--- config.mk ---
export PLATFORM = ihp-sg13g2
export DESIGN_NAME = game_flow_sequencer
export DESIGN_NICKNAME = d
export VERILOG_FILES = /design/src/rtl/game_pkg.sv /design/src/rtl/key_press_detect.sv /design/src/rtl/game_flow_sequencer.sv
export SDC_FILE = /design/constraint.sdc
export NUM_CORES = 1
export LEC_CHECK = 0
export BUFFER_PORTS_ARGS = -buffer_cell sg13g2_buf_2
export CAP_MARGIN = 20
export CORE_MARGIN = 20
export CORE_UTILIZATION = 44
export CTS_CLUSTER_SIZE = 5
export DETAILED_ROUTE_END_ITERATION = 6
export PLACE_DENSITY = 0.73
export REMOVE_ABC_BUFFERS = 1
export SYNTH_ARGS = -nofsm -noshare
export SYNTH_HDL_FRONTEND = slang
export SYNTH_SLANG_ARGS = --single-unit
--- constraint.sdc ---
create_clock -name Clk -period 2.55 [get_ports Clk]
set_input_delay 0.255 -clock Clk [delete_from_list [all_inputs] [get_ports Clk]]
set_output_delay 0.255 -clock Clk [all_outputs]
set_load 0.005 [all_outputs]
--- src/rtl/game_pkg.sv ---
// Shared types and constants for the platformer game-flow controller.
package game_pkg;

  typedef enum logic [2:0] {
    TITLE    = 3'd0,
    BANNER   = 3'd1,
    PLAY     = 3'd2,
    PAUSE    = 3'd3,
    DYING    = 3'd4,
    GAMEOVER = 3'd5,
    WIN      = 3'd6
  } game_state_t;

  localparam logic [7:0] KEY_ENTER = 8'h28;
  localparam logic [7:0] KEY_P     = 8'h13;

  typedef struct packed {
    logic title;
    logic banner;
    logic play;
    logic paused;
    logic dying;
    logic game_over;
    logic win;
  } game_flags_t;

  function automatic game_flags_t flags_of(input game_state_t s);
    game_flags_t f;
    f           = '0;
    f.title     = (s == TITLE);
    f.banner    = (s == BANNER);
    f.play      = (s == PLAY);
    f.paused    = (s == PAUSE);
    f.dying     = (s == DYING);
    f.game_over = (s == GAMEOVER);
    f.win       = (s == WIN);
    return f;
  endfunction

endpackage

--- src/rtl/key_press_detect.sv ---
// Registered one-cycle press pulse for a HID key seen in either keycode slot.
module key_press_detect
  import game_pkg::*;
#(
  parameter logic [7:0] KEY = KEY_ENTER
) (
  input  logic        Clk,
  input  logic        Reset,
  input  logic [15:0] keycode,
  output logic        press
);

  logic hit;
  logic hit_q;

  assign hit = (keycode[15:8] == KEY) | (keycode[7:0] == KEY);

  always_ff @(posedge Clk) begin
    if (Reset) begin
      hit_q <= 1'b0;
      press <= 1'b0;
    end else begin
      hit_q <= hit;
      press <= hit & ~hit_q;
    end
  end

endmodule

--- src/rtl/game_flow_sequencer.sv ---
// Game-flow FSM: title, banner, play, pause, death/respawn, game-over and win.
module game_flow_sequencer
  import game_pkg::*;
#(
  parameter logic [7:0]  START_KEY      = KEY_ENTER,
  parameter logic [7:0]  PAUSE_KEY      = KEY_P,
  parameter int unsigned LIVES_INIT     = 3,
  parameter int unsigned LEVEL_TIME     = 400,
  parameter int unsigned FRAMES_PER_SEC = 60,
  parameter int unsigned BANNER_FRAMES  = 120,
  parameter int unsigned DEATH_FRAMES   = 90,
  parameter int unsigned END_X          = 980
) (
  input  logic        Clk,
  input  logic        Reset,
  input  logic        frame_tick,
  input  logic [15:0] keycode,
  input  logic [10:0] x_offset,
  input  logic        player_dead,
  output logic        title,
  output logic        banner,
  output logic        play,
  output logic        paused,
  output logic        dying,
  output logic        game_over,
  output logic        DJ,
  output logic        respawn,
  output logic [1:0]  lives,
  output logic [9:0]  time_left
);

  localparam int unsigned SEC_W = $clog2(FRAMES_PER_SEC + 1);

  game_state_t       state;
  game_flags_t       flags;
  logic [6:0]        frame_cnt;
  logic [SEC_W-1:0]  sec_cnt;
  logic              start_press;
  logic              pause_press;
  logic [9:0]        world_x;
  logic              unused_x_lsb;

  assign world_x      = x_offset[10:1];
  assign unused_x_lsb = x_offset[0];

  key_press_detect #(.KEY(START_KEY)) u_start (
    .Clk     (Clk),
    .Reset   (Reset),
    .keycode (keycode),
    .press   (start_press)
  );

  key_press_detect #(.KEY(PAUSE_KEY)) u_pause (
    .Clk     (Clk),
    .Reset   (Reset),
    .keycode (keycode),
    .press   (pause_press)
  );

  // Flags are updated alongside the state so every screen strobe is a register.
  task automatic go(input game_state_t s);
    state     <= s;
    flags     <= flags_of(s);
    frame_cnt <= '0;
    if (s == BANNER) sec_cnt <= '0;
  endtask

  always_ff @(posedge Clk) begin
    if (Reset) begin
      state     <= TITLE;
      flags     <= flags_of(TITLE);
      respawn   <= 1'b0;
      lives     <= '0;
      time_left <= '0;
      frame_cnt <= '0;
      sec_cnt   <= '0;
    end else begin
      respawn <= 1'b0;
      case (state)
        TITLE: begin
          if (start_press) begin
            lives     <= 2'(LIVES_INIT);
            time_left <= 10'(LEVEL_TIME);
            respawn   <= 1'b1;
            go(BANNER);
          end
        end
        BANNER: begin
          if (frame_tick) begin
            if (frame_cnt == 7'(BANNER_FRAMES - 1)) go(PLAY);
            else frame_cnt <= frame_cnt + 7'd1;
          end
        end
        PLAY: begin
          if (world_x >= 10'(END_X)) go(WIN);
          else if (player_dead || time_left == '0) go(DYING);
          else if (pause_press) go(PAUSE);
          else if (frame_tick) begin
            if (sec_cnt == SEC_W'(FRAMES_PER_SEC - 1)) begin
              sec_cnt <= '0;
              if (time_left != '0) time_left <= time_left - 10'd1;
            end else begin
              sec_cnt <= sec_cnt + SEC_W'(1);
            end
          end
        end
        PAUSE: begin
          if (pause_press) go(PLAY);
        end
        DYING: begin
          if (frame_tick) begin
            if (frame_cnt == 7'(DEATH_FRAMES - 1)) begin
              if (lives == 2'd1) begin
                lives <= '0;
                go(GAMEOVER);
              end else begin
                lives     <= lives - 2'd1;
                time_left <= 10'(LEVEL_TIME);
                respawn   <= 1'b1;
                go(BANNER);
              end
            end else begin
              frame_cnt <= frame_cnt + 7'd1;
            end
          end
        end
        GAMEOVER, WIN: begin
          if (start_press) go(TITLE);
        end
        default: go(TITLE);
      endcase
    end
  end

  assign title     = flags.title;
  assign banner    = flags.banner;
  assign play      = flags.play;
  assign paused    = flags.paused;
  assign dying     = flags.dying;
  assign game_over = flags.game_over;
  assign DJ        = flags.win;

endmodule
## After elaboration in Yosys (flattened, before gate mapping)

Cells that the tools add are included.

| cells by class | value |
|---|---|
| $add $sub $neg | 4 |
| multiply operators | 0 |
| div/mod/pow operators | 0 |
| magnitude comparators | 1 |
| equal/unequal tests | 30 |
| shift-type cells | 0 |
| muxes and demuxes | 64 |
| bitwise operators | 6 |
| reductions and logical operators | 13 |

Operator list:

| kind | number |
|---|---|
| 2-to-1 mux 7 bit | 18 |
| 2-to-1 mux 10 bit | 10 |
| 2-to-1 mux 6 bit | 10 |
| case mux 7 bit (6 select lines) | 1 |
| case mux 7 bit (5 select lines) | 1 |
| 2-to-1 mux 3 bit | 11 |
| case mux 10 bit (3 select lines) | 1 |
| inequality test 2 bit, second input constant | 11 |
| case mux 3 bit (6 select lines) | 1 |
| case mux 6 bit (3 select lines) | 1 |
| == test 8 x 5 -> 1 bit, second input constant | 2 |
| == test 8 x 6 -> 1 bit, second input constant | 2 |
| == test 7 bit, second input constant | 2 |
| AND reduction 11 bit | 1 |
| >= comparator 10 bit, second input constant | 1 |
| zero test 10 bit | 1 |
| nonzero test 10 bit | 1 |
| subtractor 10 x 1 -> 10 bit, second input constant | 1 |
| == test 3 bit, second input constant | 3 |
| AND reduction 9 bit | 1 |
| 2-to-1 mux 2 bit | 4 |
| inequality test 2 x 1 -> 1 bit, second input constant | 4 |
| AND reduction 8 bit | 1 |
| adder 7 x 1 -> 7 bit, second input constant | 1 |
| 21 further kinds | 28 |

| word-level totals | value |
|---|---|
| register bits | 40 |
| latch bits | 0 |
| RAM bits | 0 |
| bits in read-only memories | 0 |
| input port bits | 31 |
| output and inout port bits | 20 |
| logic and storage cells | 135 |
| memories kept | 0 |

## Logic depth before layout (Yosys ltp)

Gate-level depths: netlist of the first run.

| logic depth | value |
|---|---|
| depth after elaboration | 8 |
| gate-level depth with buffers | 9 |
| gate-level depth less buffers | 6 |

## By module

From an unflattened synthesis of the first run, not the netlist that was laid out.

| second synthesis, totals | value |
|---|---|
| cell total of the unflattened synthesis | 299 |
| area, all modules | 4470.5 µm² |

By module, submodules not included:

| module | instances | cells each | area an instance (µm²) | seq. area each (µm²) |
|---|---|---|---|---|
| game_flow_sequencer | 1 | 269 | 4018.7 | 1763.6 |
| key_press_detect (u_pause) | 1 | 16 | 235.9 | 98.0 |
| key_press_detect (u_start) | 1 | 14 | 215.9 | 98.0 |

## Worst setup path after synthesis of the first run

No wires, ideal clock.

| timing path | value |
|---|---|
| kind | register to register |
| from | register time_left[3] |
| to | register state[2] |
| library setup time | 124 ps |
| arrival | 1125 ps |
| required time | 2426 ps |
| path slack | 1300 ps |
| cell stages (with the launch flop) | 9 |
| buffers on the path | 2 |
| clock period less this slack | 1250 ps |
| path through | dfrbpq_1 -> nor4_2 -> nand3_1 -> nand4_1 -> nand3_1 -> buf_4 -> buf_8 -> a21o_1 -> a21oi_2 |

| between the ends | value |
|---|---|
| word-level cells in the longest chain between the ends | 5 |
| elaborated cells between the ends (all ways) | 7 |
| those cells by class | eq/ne (1); mux (3); reduce/logical (3) |

RTL lines:

| element | RTL line | text |
|---|---|---|
| start, declared | game_flow_sequencer.sv:29 | `output logic [9:0] time_left` |
| start signal, assigned | game_flow_sequencer.sv:83 | `time_left <= 10'(LEVEL_TIME);` |
| start signal, assigned | game_flow_sequencer.sv:101 | `if (time_left != '0) time_left <= time_left - 10'd1;` |
| start signal, assigned | game_flow_sequencer.sv:118 | `time_left <= 10'(LEVEL_TIME);` |
| zero test 10 bit (*) | game_flow_sequencer.sv:96 | `else if (player_dead \|\| time_left == '0) go(DYING);` |
| logical OR 1 bit (*) | game_flow_sequencer.sv:96 |  |
| 2-to-1 mux 3 bit | game_flow_sequencer.sv:96 |  |
| 2-to-1 mux 3 bit | game_flow_sequencer.sv:95 | `if (world_x >= 10'(END_X)) go(WIN);` |
| case mux 3 bit (6 select lines) | game_flow_sequencer.sv:79 | `case (state)` |
| end signal, assigned | game_flow_sequencer.sv:70 | `state <= TITLE;` |
| end, declared | game_flow_sequencer.sv:34 | `game_state_t state;` |

Mark *: on every way between the ends. The rest lies on a longest branch, timed or not.
A chain may end at the register's enable or synchronous reset.

## Worst setup path after layout of the first run

| timing path | value |
|---|---|
| from | register time_left[3] |
| to | register flags, in the netlist paused |

| between the ends | value |
|---|---|
| word-level cells in the longest chain between the ends | 5 |
| elaborated cells between the ends (all ways) | 7 |
| those cells by class | eq/ne (1); mux (3); reduce/logical (3) |

RTL lines:

| element | RTL line | text |
|---|---|---|
| zero test 10 bit (*) | game_flow_sequencer.sv:96 |  |
| logical OR 1 bit (*) | game_flow_sequencer.sv:96 |  |
| 2-to-1 mux 7 bit | game_flow_sequencer.sv:96 |  |
| 2-to-1 mux 7 bit | game_flow_sequencer.sv:95 |  |
| case mux 7 bit (6 select lines) | game_flow_sequencer.sv:79 |  |
| end signal, assigned | game_flow_sequencer.sv:71 | `flags <= flags_of(TITLE);` |
| end, declared | game_flow_sequencer.sv:35 | `game_flags_t flags;` |

Marked as above.

==> key figures, run 1 <==
Power
  – Pleak: 0.279 uW
  – Power Internal: approximately 1200 uW
  – Power density over the cells: 301 nW/um2
  – Max VDD drop: 0.00228 V
  – Net Sw Frac: 0.234
  – Sequential Power Share: 0.616
  – Clock power share: 0.175
  – Net switching power: 362 uW
  – Gate power share: 0.209

Clocking
  – CTS tree: done
  – Post_cts resized: 0
  – Clock slew at reported path FFs: 0.04 ns
  – Clock Tree Buf Depth: 2
  – Buffer count from post-CTS setup fixing: 0
  – Post-CTS Hold Buffers: 0
  – CTS sink cnt: 40
  – CTS buffer count: 9
  – H-tree lvl count: 3
  – Clock root cell: buf_4
  – Worst skew pair latency: approximately 0.23 ns

Critical path
  – Crit-path max FO: 8
  – Most used cell, CP: nand3_1
  – Worst EP required: 2.66 ns
  – R2r setup slk: a little under 0.8 ns
  – Critical Path Stages: 7
  – Worst EP arrival: between 1.5 and 2 ns
  – FF-to-FF path depth: 7
  – Worst Setup End Kind: flip-flop
  – Worst Path Buf+Inv: 1
  – Startpoint Class: flip-flop
  – CP delay by family, top: simple AND/OR/NAND/NOR gates
  – Kind of critical path: reg2reg
  – RR Endpoint: paused$_SDFFE_PP0P_
  – Slowest cell on the critical path: nand3_1
  – R2R Path Start: time_left[3]$_SDFFE_PP0P_
  – CP startpoint: time_left[3]$_SDFFE_PP0P_
  – Crit-path cells: nor4_2 > nand3_1 > nand4_1 > nand3_1 > buf_1 > mux2_1 > and2_1
  – CP endpoint: paused$_SDFFE_PP0P_
  – Max stage delay on crit path: 0.31 ns

STA
  – Rel. slew slack: 0.871
  – Post-route clock period utilization: 0.691
  – Final Skew: 0.00417 ns
  – Max Clock Freq: 568 MHz
  – Min Tclk post-route: 1.76 ns
  – Hold Vio Cnt, Final: 0
  – Final setup viols: 0
  – Setup TNS: 0 ns
  – Slew Limit Fails: 0
  – Max-fanout violation count: 0
  – Worst slew pin tran: about 0.32 ns
  – RSZ-0062 raised after global routing: false

Drt
  – Post-Route WL: ~8.3 mm
  – Detailed-route via count: 2195
  – Wire per inst: ~22 um
  – Routed Antenna Nets: 0
  – Metal3 WL: approximately 3.6 mm
  – Wire length on Metal4: roughly 150 um
  – Initial DRT Pass Iterations: 4
  – DRC: 0
  – Post-DR vias/cell: 5.75
  – Post-route Metal2 wirelength: around 4.6 mm
  – DRT iter0 DRCs: 99

Yosys
  – Mapped Cells: 285
  – Syn. warnings: 1
  – Post-Syn Area per Cell: 15.2 um2
  – Seq/Total Area, Yosys: 0.453
  – Post-synthesis cell type count: 37
  – Ys flop type: dfrbpq_1
  – Syn Std Cell Area: 4330 um2
  – Flops & latches, synth: 40

Floorplanning
  – Core area: approximately 9300 um2
  – Die W: ~140 um
  – Row cnt: 25
  – # Taps: 0
  – Io pins: between 50 and 60
  – Die area: about 19000 um2
  – Initial Utilization: 0.463
  – Die Height: 139 um

Global route
  – GRT overflow: 0
  – Largest net degree at the start of global routing: 9
  – First-pass GRT wire length: 13.2 mm
  – Antenna violations before repair: 0
  – Gr usage total: 0.0600
  – Number of global-route vias before repair: 2142

Status
  – Status: complete, no violations

Final layout
  – Final instance area: 5140 um2
  – Area Overhead vs Synth: 18.8%
  – Fillers: roughly 550
  – Net count, final: 415
  – Share of layout cells above drive strength 1: 0.178
  – # diodes: 0

Placed design
  – Placed Instance Area: 5010 um2
  – IO Port Bufs: 47
  – Post-DP HPWL: 6.71 mm
  – GP Congestion: 0.539

Worst hold path
  – Class of the worst hold path: in2reg
  – Hold Path Depth: 2

Flow run
  – Max-Cap Viols: 0
==> state kept, by name (all words and copies together), names as in the netlist, 2 cells and up <==
signal	cells
lives	2
state	3
frame_cnt	7
time_left	10
sec_cnt	6
==> cells in the final DEF (no fill, tap or decap), drive strengths merged <==
cell type	n
buf	66
dfrbpq	40
tiehi	40
a21oi	36
nor3	22
nor2	21
inv	20
nand2	20
o21ai	15
and2	14
nand3	11
nor2b	10
nand2b	10
nand4	9
a22oi	7
mux2	7
nor4	6
or3	5
or2	5
xor2	4
and3	4
a21o	3
nand3b	2
and4	2
a221oi	2
or4	1
==> layer usage <==
| metal | up-vias | part of all wire | track usage |
|---|---|---|---|
| Metal1 | 1187 | - | - |
| Metal2 | 965 | 0.55 | 0.157 |
| Metal3 | 43 | 0.43 | 0.0913 |
| Metal4 | 0 | 0.018 | 0 |
| Metal5 | - | 0 | 0 |
==> power groups by stage <==
stage	clock [uW]	combinational (uW)	sequential (uW)
finish	271	322	952
global route	302	359	955
CTS	281	323	952
detailed placement	0	322	963
global placement	0	316	961
floorplan	0	207	959
==> cell type report <==
cell class,instances,area (um2),area share
clock buffers,9,131,0.0254
multi-input cells,216,2150,0.419
inverters,20,109,0.0212
tie cells,40,290,0.0565
repair buffers,57,499,0.0970
flip-flops and latches,40,1960,0.381
==> metrics by stage <==
step / cells / setup slack, ns / total power, uW / hold WS [ns] / util
2_1_floorplan: 316 / 1.11 / 1170 / 0.214 / -
3_3_place_gp: 373 / 0.845 / 1280 / 0.217 / 0.536
3_5_place_dp: 373 / 0.817 / 1290 / 0.223 / 0.536
4_1_cts: 382 / 0.793 / 1560 / 0.167 / 0.550
5_1_grt: 382 / 0.650 / 1620 / 0.154 / 0.550
6_report: 382 / 0.789 / 1550 / 0.174 / 0.550
==> cells in the mapped netlist, types with 2 or more instances <==
master | n | area, um2
a21o_1 | 3 | 38.1
a21oi_1 | 34 | 308
a21oi_2 | 2 | 29.0
a221oi_1 | 2 | 29.0
a22oi_1 | 7 | 75.9
and2_1 | 14 | 127
and3_1 | 4 | 50.8
and4_1 | 2 | 29.0
buf_1 | 4 | 29.0
buf_8 | 2 | 47.2
dfrbpq_1 | 40 | 1960
inv_1 | 20 | 109
mux2_1 | 6 | 109
nand2_1 | 19 | 138
nand2b_1 | 9 | 81.6
nand3_1 | 11 | 99.8
nand3b_1 | 2 | 25.4
nand4_1 | 9 | 98.0
nor2_1 | 20 | 145
nor2b_1 | 10 | 90.7
nor3_1 | 20 | 181
nor3_2 | 2 | 32.7
nor4_1 | 4 | 43.5
nor4_2 | 2 | 43.5
o21ai_1 | 15 | 136
or2_1 | 3 | 27.2
or2_2 | 2 | 21.8
or3_1 | 5 | 63.5
xor2_1 | 4 | 58.1
==> worst min-delay path by stage <==
stage	startpoint	to	slack (ns)
after floorplan	u_start.hit_q$_SDFF_PP0_	u_start.press$_SDFF_PP0_	0.21
after global placement	u_start.hit_q$_SDFF_PP0_	u_start.press$_SDFF_PP0_	0.22
after detailed placement	u_start.hit_q$_SDFF_PP0_	u_start.press$_SDFF_PP0_	0.22
after CTS	Reset	frame_cnt[1]$_SDFFE_PP0P_	0.17
after global routing	Reset	frame_cnt[2]$_SDFFE_PP0P_	0.15
final	Reset	frame_cnt[2]$_SDFFE_PP0P_	0.17
==> kinds of logic (layout without fill, tap and decap cells) <==
group | Yosys count | count (layout) | share of synthesized area
AOI/OAI and AO/OA | 63 | 63 | 0.142
and+or+nand+nor | 142 | 142 | 0.312
buffers and inverters | 28 | 86 | 0.0482
muxes | 7 | 7 | 0.0298
xor gates and xnor gates | 4 | 4 | 0.0134
DFF | 40 | 40 | 0.453
other | 1 | 40 | 0.00168
No activity file was read; power rests on OpenSTA's default activity.
==> inputs of run 2 (changes only) <==
Clock period 2.55 ns to 1.77 ns, I/O delays scaled along.
==> run 2 against run 1 <==
Sequential share of layout area shrank 0.23 points. Sequential cell count stayed put. Clock-buffer cell count stayed put. Via count is 0.27% higher. Critical endpoint is now dying$_SDFFE_PP0P_. Highest routed layer is now Metal5.
==> key figures, run 2 (synthesized netlist as in run 1, its figures left out) <==
Status
  – Status: complete, no violations (unchanged)

Floorplanning
  – Core area: 9340 um2 (unchanged)
  – Row cnt: 25 (unchanged)
  – # Taps: 0 (unchanged)
  – Io pins: 51 (unchanged)
  – Die W: 139 um (unchanged)
  – Die Height: 139 um (unchanged)
  – Die area: 19400 um2 (unchanged)
  – Initial Utilization: 0.463 (unchanged)

Clocking
  – CTS buffer count: 9 (unchanged)
  – Post-CTS Hold Buffers: 0 (unchanged)
  – Clock Tree Buf Depth: 2 (unchanged)
  – Buffer count from post-CTS setup fixing: 0 (unchanged)
  – Clock root cell: buf_4 (unchanged)
  – Worst skew pair latency: 0.22 ns (was 0.23 ns)
  – Post_cts resized: 0 (unchanged)
  – H-tree lvl count: 3 (unchanged)
  – Clock slew at reported path FFs: 0.04 ns (about the same)
  – CTS tree: done (unchanged)
  – CTS sink cnt: 40 (unchanged)

STA
  – Final setup viols: 0 (unchanged)
  – RSZ-0062 raised after global routing: false (unchanged)
  – Max Clock Freq: 671 MHz (was 568 MHz)
  – Rel. slew slack: 0.886 (was 0.871)
  – Slew Limit Fails: 0 (unchanged)
  – Max-fanout violation count: 0 (unchanged)
  – Hold Vio Cnt, Final: 0 (unchanged)
  – Setup TNS: 0 ns (unchanged)
  – Hold slack: 0.123 ns (was 0.174 ns)
  – Worst slew pin tran: 0.285 ns (was 0.324 ns)
  – Worst setup margin: 0.280 ns (was 0.789 ns)
  – Final Skew: 0.00489 ns (was 0.00417 ns)
  – Post-route clock period utilization: 0.842 (was 0.691)
  – Min Tclk post-route: 1.49 ns (was 1.76 ns)

Critical path
  – Worst Setup End Kind: flip-flop (unchanged)
  – Crit-path max FO: 8 (unchanged)
  – Worst EP arrival: 1.59 ns (was 1.87 ns)
  – Worst EP required: 1.87 ns (was 2.66 ns)
  – Startpoint Class: flip-flop (unchanged)
  – Kind of critical path: reg2reg (unchanged)

Final layout
  – Area Overhead vs Synth: 19.5% (was 18.8%)
  – # diodes: 0 (unchanged)
  – Net count, final: 419 (was 415)
  – Share of layout cells above drive strength 1: 0.179 (was 0.178)
  – Fillers: 547 (unchanged)
  – Commonest non-fill, non-tap cell in the layout: buf_2 (unchanged)
  – Largest reg by FF count: time_left (unchanged)
  – Top flop regs: time_left: 10 flops, frame_cnt: 7 flops, sec_cnt: 6 flops (unchanged)
  – Number of flip-flops in the largest register: 10 (unchanged)
  – Most frequent cells in the layout: buf_2 (48), dfrbpq_1 (40), tiehi (40) (was buf_2 (47), dfrbpq_1 (40), tiehi (40))

Global route
  – Number of global-route vias before repair: 2203 (was 2142)
  – Gr usage total: 0.0597 (was 0.0600)
  – GRT overflow: 0 (unchanged)
  – Largest net degree at the start of global routing: 9 (unchanged)
  – Most crowded layer after global routing: Metal2 (unchanged)
  – Routing usage on Metal4: 0 (unchanged)
  – GRT Metal2 Usage: 0.151 (was 0.157)
  – Metal3 usage: 0.0944 (was 0.0913)
  – Antenna violations before repair: 0 (unchanged)
  – First-pass GRT wire length: 13.1 mm (was 13.2 mm)

Power
  – Power density over the cells: 431 nW/um2 (was 301 nW/um2)
  – Max VDD drop: 0.00435 V (was 0.00228 V)
  – Pleak: 0.277 uW (was 0.279 uW)

Drt
  – Post-Route WL: 8.15 mm (was 8.34 mm)
  – DRC: 0 (unchanged)
  – Initial DRT Pass Iterations: 4 (unchanged)
  – Wire per inst: 21.1 um (was 21.8 um)
  – Post-DR vias/cell: 5.70 (was 5.75)
  – Detailed-route via count: 2201 (was 2195)
  – Routed Antenna Nets: 0 (unchanged)
  – DRT iter0 DRCs: 132 (was 99)

Placed design
  – Post-DP HPWL: 6.64 mm (was 6.71 mm)
  – IO Port Bufs: 47 (unchanged)
  – GP Congestion: 0.539 (about the same)
  – Place WS: 0.293 ns (was 0.817 ns)

Flow run
  – Max-Cap Viols: 0 (unchanged)

Worst hold path
  – Class of the worst hold path: in2reg (unchanged)
[run 2: changes by cell type in the layout (fill, tap and decap cells not counted), sizes merged]
cell and delta:
buf +4
[run 2: area by class of cell]
class / instances / area (um2) / share of cell area
multi-input combinational: 216 / 2150 / 0.416
timing repair buffer: 61 / 530 / 0.102
tie: 40 / 290 / 0.0561
sequential: 40 / 1960 / 0.379
clock buffer: 9 / 131 / 0.0253
inverter: 20 / 109 / 0.0210
[run 2: final timing paths]
path / cells past startpoint / startpoint / slack [ns] / to
worst max-delay path: 8 / frame_cnt[2]$_SDFFE_PP0P_ / 0.28 / dying$_SDFFE_PP0P_
worst min-delay path: 2 / Reset / 0.12 / frame_cnt[4]$_SDFFE_PP0P_
worst max register to register: 8 / frame_cnt[2]$_SDFFE_PP0P_ / 0.28 / dying$_SDFFE_PP0P_
worst min register to register: 1 / u_start.hit_q$_SDFF_PP0_ / 0.23 / u_start.press$_SDFF_PP0_
[run 2: worst max-delay path: stages, from the launching register on]
cell	delay, ns
dfrbpq_1	0.23
and3_1	0.19
nand4_1	0.16
a22oi_1	0.16
nand3_1	0.21
buf_1	0.18
buf_1	0.11
a22oi_1	0.08
nor2_1	0.04
[run 2: routing by layer]
layer	part of all wire	routed length, um
Metal2	0.53	4320
Metal3	0.44	3560
Metal4	0.030	246
Metal5	0.0020	16
[run 2: metrics by stage]
| step | power, uW | cells | area, um2 | util |
|---|---|---|---|---|
| after detailed placement | 1860 | 377 | 5040 | 0.540 |
| after floorplan | 1680 | 316 | 4510 | - |
| after global placement | 1860 | 377 | 5040 | 0.540 |
| after global routing | 2340 | 386 | 5170 | 0.554 |
| after CTS | 2250 | 386 | 5170 | 0.554 |
| final | 2230 | 386 | 5170 | 0.554 |
[run 2: where the power goes]
part | switching [uW] | internal [uW] | total, uW
Clock | 192 | 186 | 379
Sequential | 49.0 | 1320 | 1370
Combinational | 271 | 206 | 477
Total | 512 | 1710 | 2230
==> inputs of run 3 (changes only) <==
Settings changed: ABC_AREA set to 1, PLACE_DENSITY 0.73 to 0.76.
Clock period 1.77 ns to 1.3 ns, I/O delays scaled along.
==> run 3 against run 2 <==
The run now ends with negative setup slack unresolved. Cell count increased by 20%. Routed wire length increased by 8.4%. Synthesized area decreased by 0.63%. Hold slack got worse by 0.043 ns. Die area decreased by 0.44%. Cell area increased by 11%. Global-route usage increased by 0.31 points. Sequential power increased by 47%. Worst setup slack got worse by 0.42 ns. Sequential share of layout area decreased by 3.6 points. Clock-buffer cell count unchanged. Synthesized cell count increased by 9.5%. Largest power group unchanged.
==> key figures, run 3 <==
Yosys
  – Ranking of synthesized cells by area: dfrbpq_1 (46%), nand2_1 (10%), a21oi_1 (7.6%), nor2_1 (5.1%), nand4_1 (4.8%) (was dfrbpq_1 (45%), a21oi_1 (7.1%), nor3_1 (4.2%), nor2_1 (3.4%), nand2_1 (3.2%))
  – Top-count cell post-synth: nand2_1 (was dfrbpq_1)
  – Syn Std Cell Area: 4300 um2 (was 4330 um2)
  – Syn. warnings: 1 (unchanged)
  – Post-synth top area share: 0.456 (was 0.453)
  – Ys flop type: dfrbpq_1 (unchanged)
  – Synth area leader: dfrbpq_1 (unchanged)
  – Mapped Cells: 312 (was 285)
  – Post-synthesis cell type count: 32 (was 37)
  – Commonest cells in the synthesized netlist: nand2_1 (60), dfrbpq_1 (40), a21oi_1 (36), inv_1 (35), nor2_1 (30) (was dfrbpq_1 (40), a21oi_1 (34), inv_1 (20), nor2_1 (20), nor3_1 (20))
  – Flops & latches, synth: 40 (unchanged)
  – Seq/Total Area, Yosys: 0.456 (was 0.453)
  – Post-Syn Area per Cell: 13.8 um2 (was 15.2 um2)

Clocking
  – Worst skew pair latency: 0.22 ns (about the same)
  – CTS sink cnt: 40 (unchanged)
  – Clock slew at reported path FFs: 0.04 ns (about the same)
  – H-tree lvl count: 3 (unchanged)
  – Clock root cell: buf_4 (unchanged)
  – CTS tree: done (unchanged)
  – Clock Tree Buf Depth: 2 (unchanged)
  – CTS buffer count: 9 (unchanged)

Final layout
  – Top flop regs: time_left: 10 flops, frame_cnt: 7 flops, sec_cnt: 6 flops (unchanged)
  – Fillers: 528 (was 547)
  – Footprint of the multi-input gates: 2140 um2 (was 2150 um2)
  – Area Overhead vs Synth: 32.9% (was 19.5%)
  – Share of layout cells above drive strength 1: 0.263 (was 0.179)
  – Commonest non-fill, non-tap cell in the layout: buf_1 (was buf_2)
  – Most frequent cells in the layout: buf_1 (55), buf_2 (52), nand2_1 (46) (was buf_2 (48), dfrbpq_1 (40), tiehi (40))
  – Number of flip-flops in the largest register: 10 (unchanged)
  – Register Area: 1960 um2 (about the same)
  – Net count, final: 496 (was 419)
  – Largest reg by FF count: time_left (unchanged)
  – # diodes: 0 (unchanged)

Global route
  – Antenna violations before repair: 0 (unchanged)
  – First-pass GRT wire length: 13.8 mm (was 13.1 mm)
  – Number of global-route vias before repair: 2301 (was 2203)
  – Gr usage total: 0.0628 (was 0.0597)
  – GRT overflow: 0 (unchanged)
  – Largest net degree at the start of global routing: 9 (unchanged)

Worst hold path
  – Hold Path End: DJ$_SDFFE_PP0P_ (was frame_cnt[4]$_SDFFE_PP0P_)
  – Class of the worst hold path: in2reg (unchanged)
  – Hold Path Depth: 2 (unchanged)
  – Hold path startpoint: Reset (unchanged)

Floorplanning
  – Io pins: 51 (unchanged)
  – Die Height: 139 um (about the same)
  – Row cnt: 25 (unchanged)
  – Die W: 139 um (about the same)
  – # Taps: 0 (unchanged)
  – Die area: 19300 um2 (was 19400 um2)
  – Initial Utilization: 0.463 (about the same)
  – Core area: 9300 um2 (was 9340 um2)

STA
  – Hold Vio Cnt, Final: 0 (unchanged)
  – Worst setup margin: -0.138 ns (was 0.280 ns)
  – Final setup viols: 34 (was 0)
  – Rel. slew slack: 0.915 (was 0.886)
  – Max-fanout violation count: 0 (unchanged)
  – Slew Limit Fails: 0 (unchanged)
  – Final Skew: 0.00631 ns (was 0.00489 ns)
  – Min Tclk post-route: 1.44 ns (was 1.49 ns)
  – Post-route clock period utilization: 1.11 (was 0.842)
  – RSZ-0062 raised after global routing: true (was false)
  – Worst slew pin tran: 0.213 ns (was 0.285 ns)
  – Max Clock Freq: 696 MHz (was 671 MHz)

Critical path
  – Startpoint Class: flip-flop (unchanged)
  – Max stage delay on crit path: 0.19 ns (was 0.23 ns)
  – R2r setup slk: -0.14 ns (was 0.28 ns)
  – Most used cell, CP: nand2_2
  – FF-to-FF path depth: 12 (was 8)
  – RR Endpoint: sec_cnt[4]$_SDFFE_PP0P_ (was dying$_SDFFE_PP0P_)
  – Crit-path max FO: 5 (was 8)
  – Worst Path Buf+Inv: 2 (unchanged)
  – Crit-path cells: nor2_2 > nand4_1 > nor3_2 > nand4_1 > buf_1 > nand2_2 > nand2_2 > and2_1 > nand2_2 > buf_8 > nand2_2 > a21oi_2 (was and3_1 > nand4_1 > a22oi_1 > nand3_1 > buf_1 > buf_1 > a22oi_1 > nor2_1)
  – CP delay by family, top: simple AND/OR/NAND/NOR gates (unchanged)
  – Worst Setup End Kind: flip-flop (unchanged)
  – Worst EP arrival: 1.53 ns (was 1.59 ns)
  – Kind of critical path: reg2reg (unchanged)
  – Worst EP required: 1.40 ns (was 1.87 ns)
  – Slowest cell on the critical path: dfrbpq_2 (was dfrbpq_1)
  – R2R Path Start: time_left[1]$_SDFFE_PP0P_ (was frame_cnt[2]$_SDFFE_PP0P_)

Drt
  – Detailed-route via count: 2348 (was 2201)
  – Wire per inst: 19.1 um (was 21.1 um)
  – Post-DR vias/cell: 5.07 (was 5.70)
  – Routed Antenna Nets: 0 (unchanged)
  – DRT iter0 DRCs: 130 (was 132)
  – Initial DRT Pass Iterations: 5 (was 4)
  – Post-Route WL: 8.83 mm (was 8.15 mm)
  – DRC: 0 (unchanged)

Power
  – Power density over the cells: 731 nW/um2 (was 431 nW/um2)
  – Pleak: 0.245 uW (was 0.277 uW)
  – Total power: 4180 uW (was 2230 uW)
  – Max VDD drop: 0.00937 V (was 0.00435 V)

Placed design
  – Place WS: -0.0949 ns (was 0.293 ns)
  – IO Port Bufs: 47 (unchanged)
  – GP Congestion: 0.555 (was 0.539)
  – Post-DP HPWL: 7.07 mm (was 6.64 mm)

Status
  – Failing checks: negative setup slack
  – Status: complete, but fails checks (was complete, no violations)

Flow run
  – Max-Cap Viols: 0 (unchanged)
run 3: changes by cell type in the layout (fill, tap and decap cells not counted), sizes merged, moves of 10 or more:
cell and delta:
buf +50, nor2 +12, and2 -13, inv +21
nand2 +49, nand4 +10
run 3: timing repair:
action | 4_1_cts | 5_1_grt
setup buffers | 10 | 5
pin swaps | 7 | 14
gates resized for setup | 18 | 21
hold buffers | 0 | 0
setup endpoints to repair | 30 | 34
run 3: cells by family after synthesis:
kind of cell | after synthesis | synth area share
xor+xnor | 5 | 0.0169
buf+inv | 49 | 0.0768
simple gates | 164 | 0.334
other cells | 1 | 0.00169
compound gates | 53 | 0.116
flops | 40 | 0.456
run 3: worst max path at each step:
stage                                      to  cells after the start  slack (ns)                 startpoint
floorplan           time_left[2]$_SDFFE_PP0P_                      8       -0.24      state[1]$_SDFFE_PP0P_
global route          sec_cnt[4]$_SDFFE_PP0P_                     12       -0.25  time_left[1]$_SDFFE_PP0P_
CTS                   sec_cnt[0]$_SDFFE_PP0P_                     13       -0.09  time_left[1]$_SDFFE_PP0P_
finish                sec_cnt[4]$_SDFFE_PP0P_                     12       -0.14  time_left[1]$_SDFFE_PP0P_
detailed placement      state[1]$_SDFFE_PP0P_                     11       -0.09  time_left[1]$_SDFFE_PP0P_
global placement        state[1]$_SDFFE_PP0P_                     11       -0.04  time_left[1]$_SDFFE_PP0P_
run 3: layout make-up:
type,count,area share
Sequential cell,40,0.343
Multi-Input combinational cell,222,0.373
Timing Repair Buffer,111,0.167
Clock buffer,9,0.0228
Tie cell,40,0.0508
Inverter,41,0.0425
run 3: stage by stage:
step,util,cells,cell area (um2),TNS [ns],hold WS [ns]
6_report,0.615,463,5720,-2.94,0.0803
5_1_grt,0.615,463,5720,-7.36,0.0584
4_1_cts,0.600,459,5580,-1.80,0.0653
3_5_place_dp,0.571,441,5310,-0.734,0.225
3_3_place_gp,0.571,441,5310,-0.250,0.223
2_1_floorplan,-,343,4500,-1.93,0.183
run 3: layer usage:
layer	vias to the layer above	share of wire	global-route usage	routed length, um
Metal1	1327	-	-	-
Metal2	984	0.58	0.164	5160
Metal3	37	0.39	0.0949	3470
Metal4	0	0.023	0.000722	200
Metal5	-	0	0	0
run 3: where the power goes:
part	total [uW]	internal [uW]	switching [uW]
Combinational	1660	732	932
Sequential	2010	1920	87.0
Clock	507	253	253
Total	4180	2910	1270
